## config.mk

```make
export PLATFORM = ihp-sg13g2
export DESIGN_NAME = mac_tx_arbiter
export DESIGN_NICKNAME = d
export VERILOG_FILES = /design/src/rtl/mac_tx_arbiter.sv
export SDC_FILE = /design/constraint.sdc
export NUM_CORES = 1
export LEC_CHECK = 0
export BUFFER_PORTS_ARGS = -buffer_cell sg13g2_buf_2
export CAP_MARGIN = 20
export CORE_MARGIN = 24
export CORE_UTILIZATION = 54
export DETAILED_ROUTE_END_ITERATION = 8
export PLACE_DENSITY = 0.84
export SLEW_MARGIN = 20
export SYNTH_ARGS = -nofsm -noshare
export SYNTH_HDL_FRONTEND = slang
export SYNTH_SLANG_ARGS = --single-unit
```

## constraint.sdc

```tcl
create_clock -name clk -period 1.6 [get_ports clk]
set_clock_uncertainty 0.15 [all_clocks]
set_input_delay 0.4 -clock clk [delete_from_list [all_inputs] [get_ports clk]]
set_output_delay 0.4 -clock clk [all_outputs]
set_load 0.05 [all_outputs]
```

## src/rtl/mac_tx_arbiter.sv

```systemverilog
// Frame-level arbiter sharing one MAC TX byte interface between two frame sources,
// with inter-frame gap enforcement and a watchdog that aborts runaway frames.
`timescale 1ns/1ps
module mac_tx_arbiter #(
  parameter int DATA_W     = 8,
  parameter int RR_MODE    = 1,
  parameter int GAP_CYCLES = 16,
  parameter int MAX_BYTES  = 1536
) (
  input  logic              clk,
  input  logic              rst,
  input  logic              s0_req,
  input  logic [DATA_W-1:0] s0_data,
  input  logic              s0_wren,
  input  logic              s0_sop,
  input  logic              s0_eop,
  input  logic              s0_err,
  output logic              s0_rdy,
  input  logic              s1_req,
  input  logic [DATA_W-1:0] s1_data,
  input  logic              s1_wren,
  input  logic              s1_sop,
  input  logic              s1_eop,
  input  logic              s1_err,
  output logic              s1_rdy,
  output logic [DATA_W-1:0] tx_data,
  output logic              tx_wren,
  output logic              tx_sop,
  output logic              tx_eop,
  output logic              tx_err,
  input  logic              tx_rdy,
  output logic [1:0]        gnt,
  output logic [15:0]       frames0,
  output logic [15:0]       frames1,
  output logic [7:0]        aborts
);

  localparam int GAP_W = (GAP_CYCLES > 1) ? $clog2(GAP_CYCLES) : 1;

  typedef enum logic [2:0] {IDLE, ACTIVE, ABORT, FLUSH, GAP} state_t;

  state_t             state, state_nxt;
  logic [1:0]         gnt_nxt;
  logic               rr_ptr, rr_ptr_nxt;
  logic [10:0]        byte_cnt, byte_cnt_nxt;
  logic [GAP_W-1:0]   gap_cnt, gap_cnt_nxt;
  logic               done0, done1, abort_hit;

  logic [DATA_W-1:0]  g_data;
  logic               g_wren, g_sop, g_eop, g_err;

  function automatic logic [7:0] sat_inc8(input logic [7:0] v);
    return (v == 8'hFF) ? v : v + 8'd1;
  endfunction

  always_comb begin
    g_data = s0_data;
    g_wren = s0_wren;
    g_sop  = s0_sop;
    g_eop  = s0_eop;
    g_err  = s0_err;
    if (gnt[1]) begin
      g_data = s1_data;
      g_wren = s1_wren;
      g_sop  = s1_sop;
      g_eop  = s1_eop;
      g_err  = s1_err;
    end
  end

  always_comb begin
    state_nxt    = state;
    gnt_nxt      = gnt;
    rr_ptr_nxt   = rr_ptr;
    byte_cnt_nxt = byte_cnt;
    gap_cnt_nxt  = gap_cnt;
    done0        = 1'b0;
    done1        = 1'b0;
    abort_hit    = 1'b0;
    tx_data      = '0;
    tx_wren      = 1'b0;
    tx_sop       = 1'b0;
    tx_eop       = 1'b0;
    tx_err       = 1'b0;
    s0_rdy       = 1'b0;
    s1_rdy       = 1'b0;
    case (state)
      IDLE: begin
        byte_cnt_nxt = '0;
        gap_cnt_nxt  = '0;
        if (s0_req && s1_req)
          gnt_nxt = (RR_MODE != 0 && rr_ptr) ? 2'b10 : 2'b01;
        else if (s0_req)
          gnt_nxt = 2'b01;
        else if (s1_req)
          gnt_nxt = 2'b10;
        if (s0_req || s1_req)
          state_nxt = ACTIVE;
      end
      ACTIVE: begin
        tx_data = g_data;
        tx_wren = g_wren;
        tx_sop  = g_sop;
        tx_eop  = g_eop;
        tx_err  = g_err;
        s0_rdy  = gnt[0] & tx_rdy;
        s1_rdy  = gnt[1] & tx_rdy;
        if (g_wren && tx_rdy) begin
          byte_cnt_nxt = byte_cnt + 11'd1;
          if (g_eop) begin
            done0      = gnt[0];
            done1      = gnt[1];
            gnt_nxt    = 2'b00;
            rr_ptr_nxt = gnt[0];
            state_nxt  = GAP;
          end else if (byte_cnt_nxt == 11'(MAX_BYTES)) begin
            state_nxt = ABORT;
          end
        end
      end
      ABORT: begin
        // Synthetic terminating beat tells the MAC to drop the truncated frame
        tx_wren = 1'b1;
        tx_eop  = 1'b1;
        tx_err  = 1'b1;
        if (tx_rdy) begin
          abort_hit = 1'b1;
          state_nxt = FLUSH;
        end
      end
      FLUSH: begin
        s0_rdy = gnt[0];
        s1_rdy = gnt[1];
        if (g_wren && g_eop) begin
          gnt_nxt    = 2'b00;
          rr_ptr_nxt = gnt[0];
          state_nxt  = GAP;
        end
      end
      GAP: begin
        if (gap_cnt == GAP_W'(GAP_CYCLES - 1)) begin
          gap_cnt_nxt = '0;
          state_nxt   = IDLE;
        end else begin
          gap_cnt_nxt = gap_cnt + GAP_W'(1);
        end
      end
      default: state_nxt = IDLE;
    endcase
  end

  always_ff @(posedge clk or negedge rst) begin
    if (!rst) begin
      state    <= IDLE;
      gnt      <= 2'b00;
      rr_ptr   <= 1'b0;
      byte_cnt <= '0;
      gap_cnt  <= '0;
      frames0  <= '0;
      frames1  <= '0;
      aborts   <= '0;
    end else begin
      state    <= state_nxt;
      gnt      <= gnt_nxt;
      rr_ptr   <= rr_ptr_nxt;
      byte_cnt <= byte_cnt_nxt;
      gap_cnt  <= gap_cnt_nxt;
      if (done0)     frames0 <= frames0 + 16'd1;
      if (done1)     frames1 <= frames1 + 16'd1;
      if (abort_hit) aborts  <= sat_inc8(aborts);
    end
  end

endmodule
```

==> Word level (Yosys, flattened, before mapping) <==
Cells that the tools add are included.
{ "word_totals": {"reg_bits": 61, "out_inout_bits": 56, "inputBits": 29, "elab_cells": 89} }
{ "op_classes": {"n_addsub": 5, "n_eq_ne": 15, "bitwise": 3, "reduce_logical": 14, "mux": 44} }
{ "ops": {"columns": ["operator", "n"], "rows": [
  ["16-bit by 1-bit adder with 16-bit output (second input constant)", 2],
  ["11-bit case mux with 2 select lines", 1],
  ["3-bit 2-to-1 mux", 7],
  ["1-bit 2-to-1 mux", 16],
  ["8-bit 2-to-1 mux", 2],
  ["3-bit case mux with 5 select lines", 1],
  ["2-bit 2-to-1 mux", 7],
  ["2-bit inequality test (second input constant)", 6],
  ["1-bit case mux with 2 select lines", 6],
  ["11-bit by 1-bit adder with 11-bit output (second input constant)", 1],
  ["11-bit == test (second input constant)", 1],
  ["11-bit 2-to-1 mux", 1],
  ["8-bit by 1-bit adder with 8-bit output (second input constant)", 1],
  ["8-bit == test (second input constant)", 1],
  ["4-bit case mux with 2 select lines", 1],
  ["3-bit by 2-bit == test with 1-bit output (second input constant)", 2],
  ["2-bit case mux with 3 select lines", 1],
  ["6-bit AND reduction", 1],
  ["2-bit nonzero test", 3],
  ["5-bit AND reduction", 1],
  ["4-bit by 1-bit adder with 4-bit output (second input constant)", 1],
  ["4-bit == test (second input constant)", 1],
  ["4-bit 2-to-1 mux", 1],
  ["4-bit inequality test (second input constant)", 1],
  ["other kinds (11)", 15]
]} }

==> Longest topological paths before layout <==
Gate-level depths: netlist (run 1).
{ "logic_depth": {"depth_word": 6, "depth_mapped": 7, "ltp_nobuf": 5} }

==> Worst setup path after synthesis (run 1) <==
No wires, ideal clock.
{ "synth_timing": {"path_kind": "register -> output", "from": "reg gnt[1]", "to": "out tx_data[6]", "arrival_time_ns": 1.026, "t_required_ns": 1.050, "path_slack_ns": 0.024, "stages_incl_launch_ff": 5, "n_path_buf": 2, "path_cell_list": "dfrbpq_1 buf_8 buf_1 a21oi_1 nor2_1"} }
{ "synth_via": {"elab_chain_cells": 2} }
{ "synth_rtl": {"columns": ["item", "line", "rtl"], "rows": [
  ["start, declared", "32", "output logic [1:0] gnt,"],
  ["start signal, assigned", "164", "gnt <= gnt_nxt;"],
  ["8-bit 2-to-1 mux", "62", "if (gnt[1]) begin"],
  ["8-bit 2-to-1 mux", "87", "case (state)"],
  ["end, declared", "26", "output logic [DATA_W-1:0] tx_data,"]
]} }
Every way passes these cells.

==> Worst setup path after layout (run 1) <==
{ "layout_timing": {"from": "reg gnt[1]", "to": "out tx_wren"} }
{ "layout_via": {"elab_chain_cells": 2} }
{ "layout_rtl": {"columns": ["item", "line", "rtl"], "rows": [
  ["1-bit 2-to-1 mux", "62", null],
  ["1-bit case mux with 2 select lines", "87", null],
  ["end, declared", "27", "output logic tx_wren,"]
]} }
Every way passes these cells.

==> run_results.csv, run 1 <==
group,metric,value,unit
synthesis,synth_comb_area_leader,"simple AND/OR/NAND/NOR gates",
synthesis,syn_nets,375,
critical_path,required,1.05,ns
critical_path,r2r_start,"gnt[1]$_DFFE_PN0P_",
critical_path,end_kind,"output pin",
die,rows,26,
sta,drv_fanout,1,
synthesis,synth_top_area_share,51.36,%
critical_path,r2r_end,"frames0[14]$_DFFE_PN0P_",
grt,groute.usage.overall,7.311,%
sta,tightest_slew,0.2403,ns
grt,overflow,0,
synthesis,synth-simple-area-share,23.48,%
hold_path,hold_class,"register to register",
finish,fill_cells,406,
synthesis,synthTopCellsByArea,"dfrbpq_1 (51%), xnor2_1 (6.0%), o21ai_1 (4.5%)",
cts,clock-sinks,61,
drt,vias,3128,
sta,fin_hold_ws,0.1376,ns
placed_design,placedInstanceArea,6731,um2
synthesis,synth.distinct_cells,30,
synthesis,synthCells,346,
sta,maxSlewHeadroom,90.41,%
hold_path,min_from,"frames0[15]$_DFFE_PN0P_",
hold_path,hold_path_depth,1,
cts,htree_num_levels,4,
critical_path,r2r_cells,6,
critical_path,slowest_delay,0.22,ns
drt,wirelength,13890,um
die,boundaryPins,85,
outcome,violations,"max-fanout violations, negative setup slack",
finish,diodes,0,
drt,wire_per_inst,28.41,um
synthesis,syn_area,5819,um2
cts,tritoncts,"done",
synthesis,yosysSeqAreaShare,51.36,%
drt,viasPerCell,6.397,
synthesis,synthMuxAreaShare,2.495,%
critical_path,crit_slowest_cell,"dfrbpq_2",
cts,clockBufferDepth,2,
drt,drc,0,
placed_design,dp_hpwl,9482,um
finish,layout.nets,517,
synthesis,ys.flop_type,"dfrbpq_1",
critical_path,cp-start-kind,"register",
synthesis,ys_seq_elements,61,
die,core,10190,um2
cts,clockRootBuffer,"buf_4",
synthesis,synth_top_area_cell,"dfrbpq_1",
cts,numCtsBuffers,17,
sta,setup_viol,3,
synthesis,synth_compound_area_share,9.602,%
die,dieArea,23040,um2
critical_path,cp_max_fo,6,
die,n_tap_cell,0,
critical_path,path_class,"register to output pin",
placed_design,port-buffer-count,84,
placed_design,place_congestion,0.5411,
pwr,ir_drop,6.169,mV
drt,first_pass_iters,4,
synthesis,synth.most_common_cell,"dfrbpq_1",
grt,grt_max_degree,17,
die,initial_core_util,57.10,%
drt,antenna_left,0,
sta,post-route-min-period,1.639,ns
outcome,status,"finished with violations",
drt,first_iter_violations,331,
cts,path_clk_slew,0.03,ns
pwr,p_per_area,671.8,nW/um2
die,die_w,151.8,um
run,drv_cap,0,
sta,post-route-period-util,102.4,%
sta,rsz0062_at_grt,"yes",
finish,drive_above_1_share,29.65,%
sta,hold_viol_final,0,
synthesis,ys_warn_count,1,
die,fp.dieH,151.8,um
sta,fin_ws,-0.03882,ns
hold_path,hold_end,"frames0[15]$_DFFE_PN0P_",
critical_path,crit_arrival,1.09,ns
grt,antenna_found_initial,0,
critical_path,worst-r2r-setup-slack,0.08,ns
sta,slew_viol_final,0,
finish,design_area,7679,um2
cts,clkLatencyLatePin,0.33,ns
critical_path,path_cells,"buf_1 -> mux2_1 -> nand2_2 -> a21oi_2 -> buf_8",
synthesis,synthTopCellsByCount,"dfrbpq_1 (61), nor2_1 (31), nand2_1 (30)",
grt,grt_pass1_vias,2859,
grt,grt_pass1_wl,19110,um
synthesis,synth-xor-area-share,9.480,%
finish,area_growth,31.96,%
synthesis,syn_avg_cell_area,16.82,um2
sta,fmax,610.2,MHz
pwr,power_leakage,225.3,nW
metrics by stage:
step | utilization [%] | setup TNS [ns] | cells | total power, W | worst slack (ns)
6_report | 75.36 | -0.08532 | 489 | 0.005159 | -0.03882
2_1_floorplan | - | 0 | 346 | 0.003150 | 0.02402
3_5_place_dp | 66.06 | -0.04470 | 452 | 0.003494 | -0.04470
4_1_cts | 72.76 | -0.04675 | 478 | 0.004921 | -0.01174
3_3_place_gp | 66.06 | 0 | 452 | 0.003469 | 0.06894
5_1_grt | 75.36 | -0.8333 | 489 | 0.005345 | -0.1028
how the worst max path moves through the flow:
stage | startpoint | endpoint | depth (start not counted)
5_1_grt | gnt[1]$_DFFE_PN0P_ | tx_eop | 4
2_1_floorplan | gnt[1]$_DFFE_PN0P_ | tx_data[6] | 4
6_report | gnt[1]$_DFFE_PN0P_ | tx_wren | 5
3_5_place_dp | s1_wren | frames0[14]$_DFFE_PN0P_ | 6
4_1_cts | gnt[1]$_DFFE_PN0P_ | tx_data[6] | 6
3_3_place_gp | s0_wren | frames0[15]$_DFFE_PN0P_ | 6
area by class of cell:
class	instances	area (um2)	share of cell area [%]
Timing Repair Buffer	136	1459	19.00
Sequential cell	61	2996	39.01
Multi-Input combinational cell	257	2734	35.61
Clock inverter	3	16.33	0.2127
Inverter	15	81.65	1.063
Clock buffer	17	391.9	5.104
kinds of logic after synthesis:
kind of cell | Yosys count
DFF | 61
and+or+nand+nor | 153
buffers and inverters | 28
AOI/OAI and AO/OA | 58
xor gates and xnor gates | 38
muxes | 8
power by group:
part | switching [W] | internal [W] | total, W
Combinational | 0.000922 | 0.000676 | 0.00160
Sequential | 0.000122 | 0.00225 | 0.00237
Clock | 0.000433 | 0.000758 | 0.00119
Total | 0.00148 | 0.00368 | 0.00516
layout by cell type (no fill, tap or decap), types with 3 or more instances in the layout:
| cell type | instances |
|---|---|
| o21ai_1 | 29 |
| a21oi_1 | 13 |
| inv_1 | 18 |
| nand4_1 | 10 |
| and2_1 | 7 |
| nand2b_1 | 5 |
| buf_1 | 43 |
| buf_8 | 34 |
| nor4_1 | 4 |
| nor2b_2 | 8 |
| dfrbpq_1 | 57 |
| nor2b_1 | 5 |
| or2_1 | 6 |
| dfrbpq_2 | 4 |
| nor2_1 | 21 |
| xor2_1 | 14 |
| and3_1 | 5 |
| nor3_1 | 9 |
| a21o_1 | 4 |
| a21oi_2 | 7 |
| nand2_2 | 3 |
| mux2_1 | 8 |
| buf_2 | 73 |
| xnor2_1 | 24 |
| nand2_1 | 27 |
| a22oi_1 | 4 |
| nor2_2 | 11 |
| nand3_1 | 24 |
| and4_1 | 3 |
worst max-delay path, delay by kind of cell, from the launching register on:
kind | cells | cell delay [ns]
muxes | 1 | 0.17
and+or+nand+nor | 1 | 0.07
DFF | 1 | 0.22
AOI/OAI and AO/OA | 1 | 0.10
buffers and inverters | 2 | 0.20
flip-flops by register name, summed over array words and instances (netlist names):
signal	cells
rr_ptr	1
frames1	16
gap_cnt	4
aborts	8
frames0	16
byte_cnt	11
state	3
gnt	2
per-layer routing:
metal   global-route usage (%)  routed length [um]
Metal2                   20.24                7833
Metal3                   9.993                5023
Metal4                  0.2515                1034
Metal5                       0                   0
repair_timing:
action | in CTS | in global routing
endpoints found under the setup margin | 15 | 15
setup buffers | 6 | 11
pin swaps | 1 | 11
hold buffers | 0 | 0
resized for setup | 45 | 27
Note: power is estimated with default switching activity, not from simulation.
==> run 2, diff against run 1 <==
- MAX_ROUTING_LAYER: unset -> Metal4
==> run 2 against run 1 <==
The flow still finishes with violations (max-fanout violations, negative setup slack). Global-route usage grew 2.8 points. Register-to-register slack lost 0.05 ns. Combinational power grew 2%. Sequential share of layout area shrank 0.21 points. Sequential power is essentially flat. Core utilization grew 0.41 points. Clock power is essentially flat. Critical path depth shrank 1. Flip-flop and latch count is the same. First-iteration DRC count shrank 15%. Power grew 0.69%. Count of clock-buffer cells in the layout is the same. Largest cell class unchanged.
==> run_results.csv, run 2 (synthesized netlist as in run 1, its figures left out) <==
group,metric,value,unit
outcome,status,"finished with violations",
outcome,violations,"max-fanout violations, negative setup slack",
sta,slew_viol_final,0,
cts,clockBufferDepth,2,
sta,post-route-min-period,1.603,ns
critical_path,crit_arrival,1.05,ns
drt,wl_metal3,5194,um
cts,cts_hold_buf,0,
pwr,p_per_area,672.8,nW/um2
sta,hold_viol_final,0,
cts,clock-sinks,61,
grt,grt_pass1_wl,19110,um
finish,final_cell_mix,"buf_2 (75), dfrbpq_1 (57), buf_1 (41)",
finish,drive_above_1_share,30.67,%
sta,setup_viol,1,
critical_path,path_class,"register to output pin",
die,n_tap_cell,0,
die,die_w,151.8,um
cts,tritoncts,"done",
die,dieArea,23040,um2
grt,grt_pass1_vias,2881,
hold_path,hold_class,"register to register",
sta,fin_ws,-0.002609,ns
finish,design_area,7720,um2
grt,antenna_found_initial,0,
die,rows,26,
finish,area_growth,32.68,%
drt,wire_per_inst,29.54,um
cts,path_clk_slew,0.03,ns
drt,antenna_left,0,
drt,wirelength,14450,um
drt,first_iter_violations,281,
finish,fill_cells,412,
placed_design,pre_cts_ws,-0.04470,ns
finish,multi_input_area,2751,um2
cts,clockRootBuffer,"buf_4",
cts,clkLatencyLatePin,0.33,ns
finish,final_common_cell,"buf_2",
finish,layout.nets,517,
placed_design,place_congestion,0.6725,
die,core,10190,um2
sta,fmax,624.0,MHz
grt,overflow,0,
drt,drc,0,
sta,rsz0062_at_grt,"yes",
die,initial_core_util,57.10,%
finish,regArea,2996,um2
pwr,ir_drop,5.610,mV
finish,diodes,0,
sta,maxSlewHeadroom,90.57,%
grt,grt_max_degree,17,
pwr,power_leakage,221.4,nW
critical_path,required,1.05,ns
die,fp.dieH,151.8,um
placed_design,placedInstanceArea,6731,um2
critical_path,cp_max_fo,6,
sta,tightest_slew,0.2364,ns
critical_path,end_kind,"output pin",
cts,htree_num_levels,4,
critical_path,cp-start-kind,"register",
die,boundaryPins,85,
drt,wl_metal2,7695,um
grt,groute.usage.overall,10.14,%
run,drv_cap,0,
sta,post-route-period-util,100.2,%
drt,first_pass_iters,5,
placed_design,dp_hpwl,9482,um
finish,reg_top3,"frames0 (16), frames1 (16), byte_cnt (11)",
sta,drv_fanout,1,
cts,numCtsBuffers,17,
placed_design,port-buffer-count,84,
drt,metal4WireLength,1556,um
drt,viasPerCell,6.509,
drt,vias,3183,
run 2: cell count changes in the layout (fill, tap and decap cells not counted):
cell,change
a21oi_2,+3
buf_16,+1
buf_2,+2
a21oi_1,-3
buf_8,-1
buf_1,-2
run 2: per-layer routing:
metal	up-vias	track usage, %	share of wire, %
Metal1	1521	-	-
Metal2	1440	19.97	53
Metal3	222	10.17	36
Metal4	0	0.2902	11
Metal5	-	-	0
run 2: stage by stage:
step,cells,hold WS (ns),utilization (%),TNS [ns],total power (W)
6_report,489,0.1362,75.77,-0.002609,0.005194
5_1_grt,489,0.1432,75.77,-0.7249,0.005370
4_1_cts,478,0.1413,72.76,-0.04675,0.004921
3_5_place_dp,452,0.1317,66.06,-0.04470,0.003494
3_3_place_gp,452,0.1227,66.06,0,0.003469
2_1_floorplan,346,0.1195,-,0,0.003150
run 2: power breakdown:
group          internal, W  switching [W]
combinational     0.000694       0.000943
clock             0.000757       0.000430
sequential         0.00225       0.000122
run 2: worst paths after layout:
path / slack, ns / to / cells past startpoint / from
max reg2reg: 0.03 / gnt[1]$_DFFE_PN0P_ / 8 / gnt[1]$_DFFE_PN0P_
max in group asynchronous: 0.73 / byte_cnt[0]$_DFFE_PN0P_ / 3 / rst
min reg2reg: 0.14 / frames0[9]$_DFFE_PN0P_ / 1 / frames0[9]$_DFFE_PN0P_
min: 0.14 / frames0[9]$_DFFE_PN0P_ / 1 / frames0[9]$_DFFE_PN0P_
max: -0.003 / tx_eop / 4 / gnt[1]$_DFFE_PN0P_
min in group asynchronous: 0.15 / byte_cnt[1]$_DFFE_PN0P_ / 1 / rst
run 2: critical path, stage by stage (launching register included):
cell,delay [ns]
dfrbpq_2,0.23
mux2_1,0.17
nand3_1,0.09
o21ai_1,0.07
buf_4,0.17
run 2: timing repair:
action                     CTS  global route
gates cloned                 0             0
setup endpoints to repair   15            15
pin swaps                    1            11
hold endpoints to repair     0             0
setup buffers                6            11
gates resized for setup     45            32
run 2: cell type report:
| type | instances | area share, % |
|---|---|---|
| clock inverters | 3 | 0.2115 |
| flip-flops and latches | 61 | 38.80 |
| inverters | 15 | 1.058 |
| clock buffers | 17 | 5.076 |
| repair buffers | 136 | 19.22 |
| multi-input cells | 257 | 35.63 |
==> run 3, diff against run 2 <==
- PLACE_DENSITY: 0.84 -> 0.88
- clock period: 1.6 -> 1.75 ns (I/O delays scaled with it)
==> run 3 against run 2 <==
The run ends with max-fanout violations unresolved. Non-clock buffer count shrank 15. Wire length decreased by 13%. Clock power is 9% lower. Sequential share of layout area rose by 2.1 points. Power fell by 14%. Final area decreased by 5.1%. Sequential power shrank 8.4%. Flip-flop and latch count did not move.
==> run_results.csv, run 3 (synthesized netlist as in run 1, its figures left out) <==
group,metric,value,unit
cts,numCtsBuffers,17,
placed_design,port-buffer-count,84,
placed_design,place_inst,447,
pwr,power_leakage,236.2,nW
drt,wl_metal2,7596,um
cts,htree_num_levels,4,
die,dieArea,23040,um2
cts,clock-sinks,61,
sta,post-route-min-period,1.706,ns
drt,drc,0,
grt,antenna_found_initial,0,
sta,hold_viol_final,0,
finish,drive_above_1_share,27.64,%
finish,reg_top3,"frames0 (16), frames1 (16), byte_cnt (11)",
pwr,p_per_area,607.5,nW/um2
sta,fin_ws,0.04437,ns
finish,layout.nets,502,
cts,cts_hold_buf,0,
sta,fmax,586.3,MHz
grt,groute.usage.overall,10.10,%
finish,area_growth,25.97,%
critical_path,cp-start-kind,"register",
pwr,ir_drop,4.603,mV
drt,metal4WireLength,513,um
sta,maxSlewHeadroom,90.44,%
finish,final_common_cell,"buf_2",
die,core,10190,um2
critical_path,end_kind,"output pin",
finish,diodes,0,
drt,vias,2920,
critical_path,cp_max_fo,7,
finish,finalNonFillerCells,474,
sta,slew_viol_final,0,
drt,wire_per_inst,26.64,um
critical_path,path_class,"register to output pin",
cts,clockRootBuffer,"buf_4",
critical_path,slowest_delay,0.22,ns
critical_path,crit_slowest_cell,"dfrbpq_2",
placed_design,dp_hpwl,9469,um
die,n_tap_cell,0,
sta,post-route-period-util,97.46,%
sta,rsz0062_at_grt,"yes",
drt,viasPerCell,6.160,
drt,wirelength,12630,um
placed_design,place_congestion,0.6928,
finish,final_cell_mix,"buf_2 (86), dfrbpq_1 (57), nor2_1 (29), o21ai_1 (29), nand2_1 (28)",
die,rows,26,
critical_path,crit_arrival,1.12,ns
critical_path,path_delay_family,"flip-flops",
die,fp.dieH,151.8,um
run,drv_cap,0,
drt,wl_metal3,4519,um
die,initial_core_util,57.10,%
critical_path,cp_num_buf_inv,2,
sta,setup_viol,0,
drt,antenna_left,0,
cts,tritoncts,"done",
grt,grt_pass1_wl,19130,um
cts,path_clk_slew,0.03,ns
cts,clkLatencyLatePin,0.33,ns
die,die_w,151.8,um
critical_path,path_cells,"buf_1 -> mux2_1 -> nand2_2 -> a21oi_2 -> buf_8",
critical_path,required,1.16,ns
grt,grt_max_degree,17,
cts,clockBufferDepth,2,
outcome,status,"finished with violations",
grt,overflow,0,
outcome,violations,"max-fanout violations",
hold_path,hold_class,"register to register",
grt,grt_pass1_vias,2756,
placed_design,pre_cts_ws,0.1136,ns
drt,dr.max_layer_used,"Metal4",
drt,first_pass_iters,4,
die,boundaryPins,85,
drt,first_iter_violations,243,
sta,tightest_slew,0.2397,ns
sta,drv_fanout,1,
-- run 3: changes by cell type in the layout (fill, tap and decap cells not counted), sizes merged --
cell | previous run | this run
buf | 153 | 138
-- run 3: routing by layer --
layer   GRT usage (%)  vias up
Metal2          21.11     1340
Metal4              0        0
Metal3          9.411       89
Metal1              -     1491
Metal5              -        -
-- run 3: where the power goes --
part	internal [W]	total (W)	switching (W)
clock	0.000692	0.00108	0.000386
combinational	0.000456	0.00120	0.000745
sequential	0.00206	0.00217	0.000118
-- run 3: area by class of cell --
class	instances	area, um2
sequential	61	2996
fill	442	2859
multi-input combinational	257	2665
timing repair buffer	121	1179
clock buffer	17	391.9
inverter	15	81.65
clock inverter	3	16.33
-- run 3: final timing paths --
check | start | end | slack [ns] | depth (start not counted)
worst min register to register | frames1[15]$_DFFE_PN0P_ | frames1[15]$_DFFE_PN0P_ | 0.14 | 1
worst max-delay path | gnt[1]$_DFFE_PN0P_ | tx_wren | 0.04 | 5
min in group asynchronous | rst | aborts[0]$_DFFE_PN0P_ | 0.21 | 1
max in group asynchronous | rst | frames1[15]$_DFFE_PN0P_ | 0.80 | 3
worst min-delay path | frames1[15]$_DFFE_PN0P_ | frames1[15]$_DFFE_PN0P_ | 0.14 | 1
worst max register to register | gnt[1]$_DFFE_PN0P_ | gnt[0]$_DFFE_PN0P_ | 0.26 | 6
-- run 3: timing repair --
action                                  CTS  global route
pin swaps                                 0             1
gates resized for setup                  16            20
setup buffers                             1             6
endpoints found under the setup margin   11            14
-- run 3: stage by stage --
step                      setup TNS (ns)  util, %  area (um2)  hold WS, ns  total power [W]
after floorplan                        0        -        5819       0.1195         0.002880
after global placement                 0    65.58        6682       0.1208         0.003149
after detailed placement               0    65.58        6682       0.1241         0.003188
after CTS                              0    70.49        7183       0.1425         0.004338
after global routing             -0.1057    71.94        7330       0.1508         0.004610
final                                  0    71.94        7330       0.1376         0.004453
-- run 3: worst reg2reg max path: cells and delay by family (launching register included) --
| kind | cells | stage delay, ns |
|---|---|---|
| AOI/OAI and AO/OA | 2 | 0.33 |
| DFF | 1 | 0.22 |
| and+or+nand+nor | 1 | 0.19 |
| muxes | 2 | 0.40 |
| buffers and inverters | 1 | 0.09 |
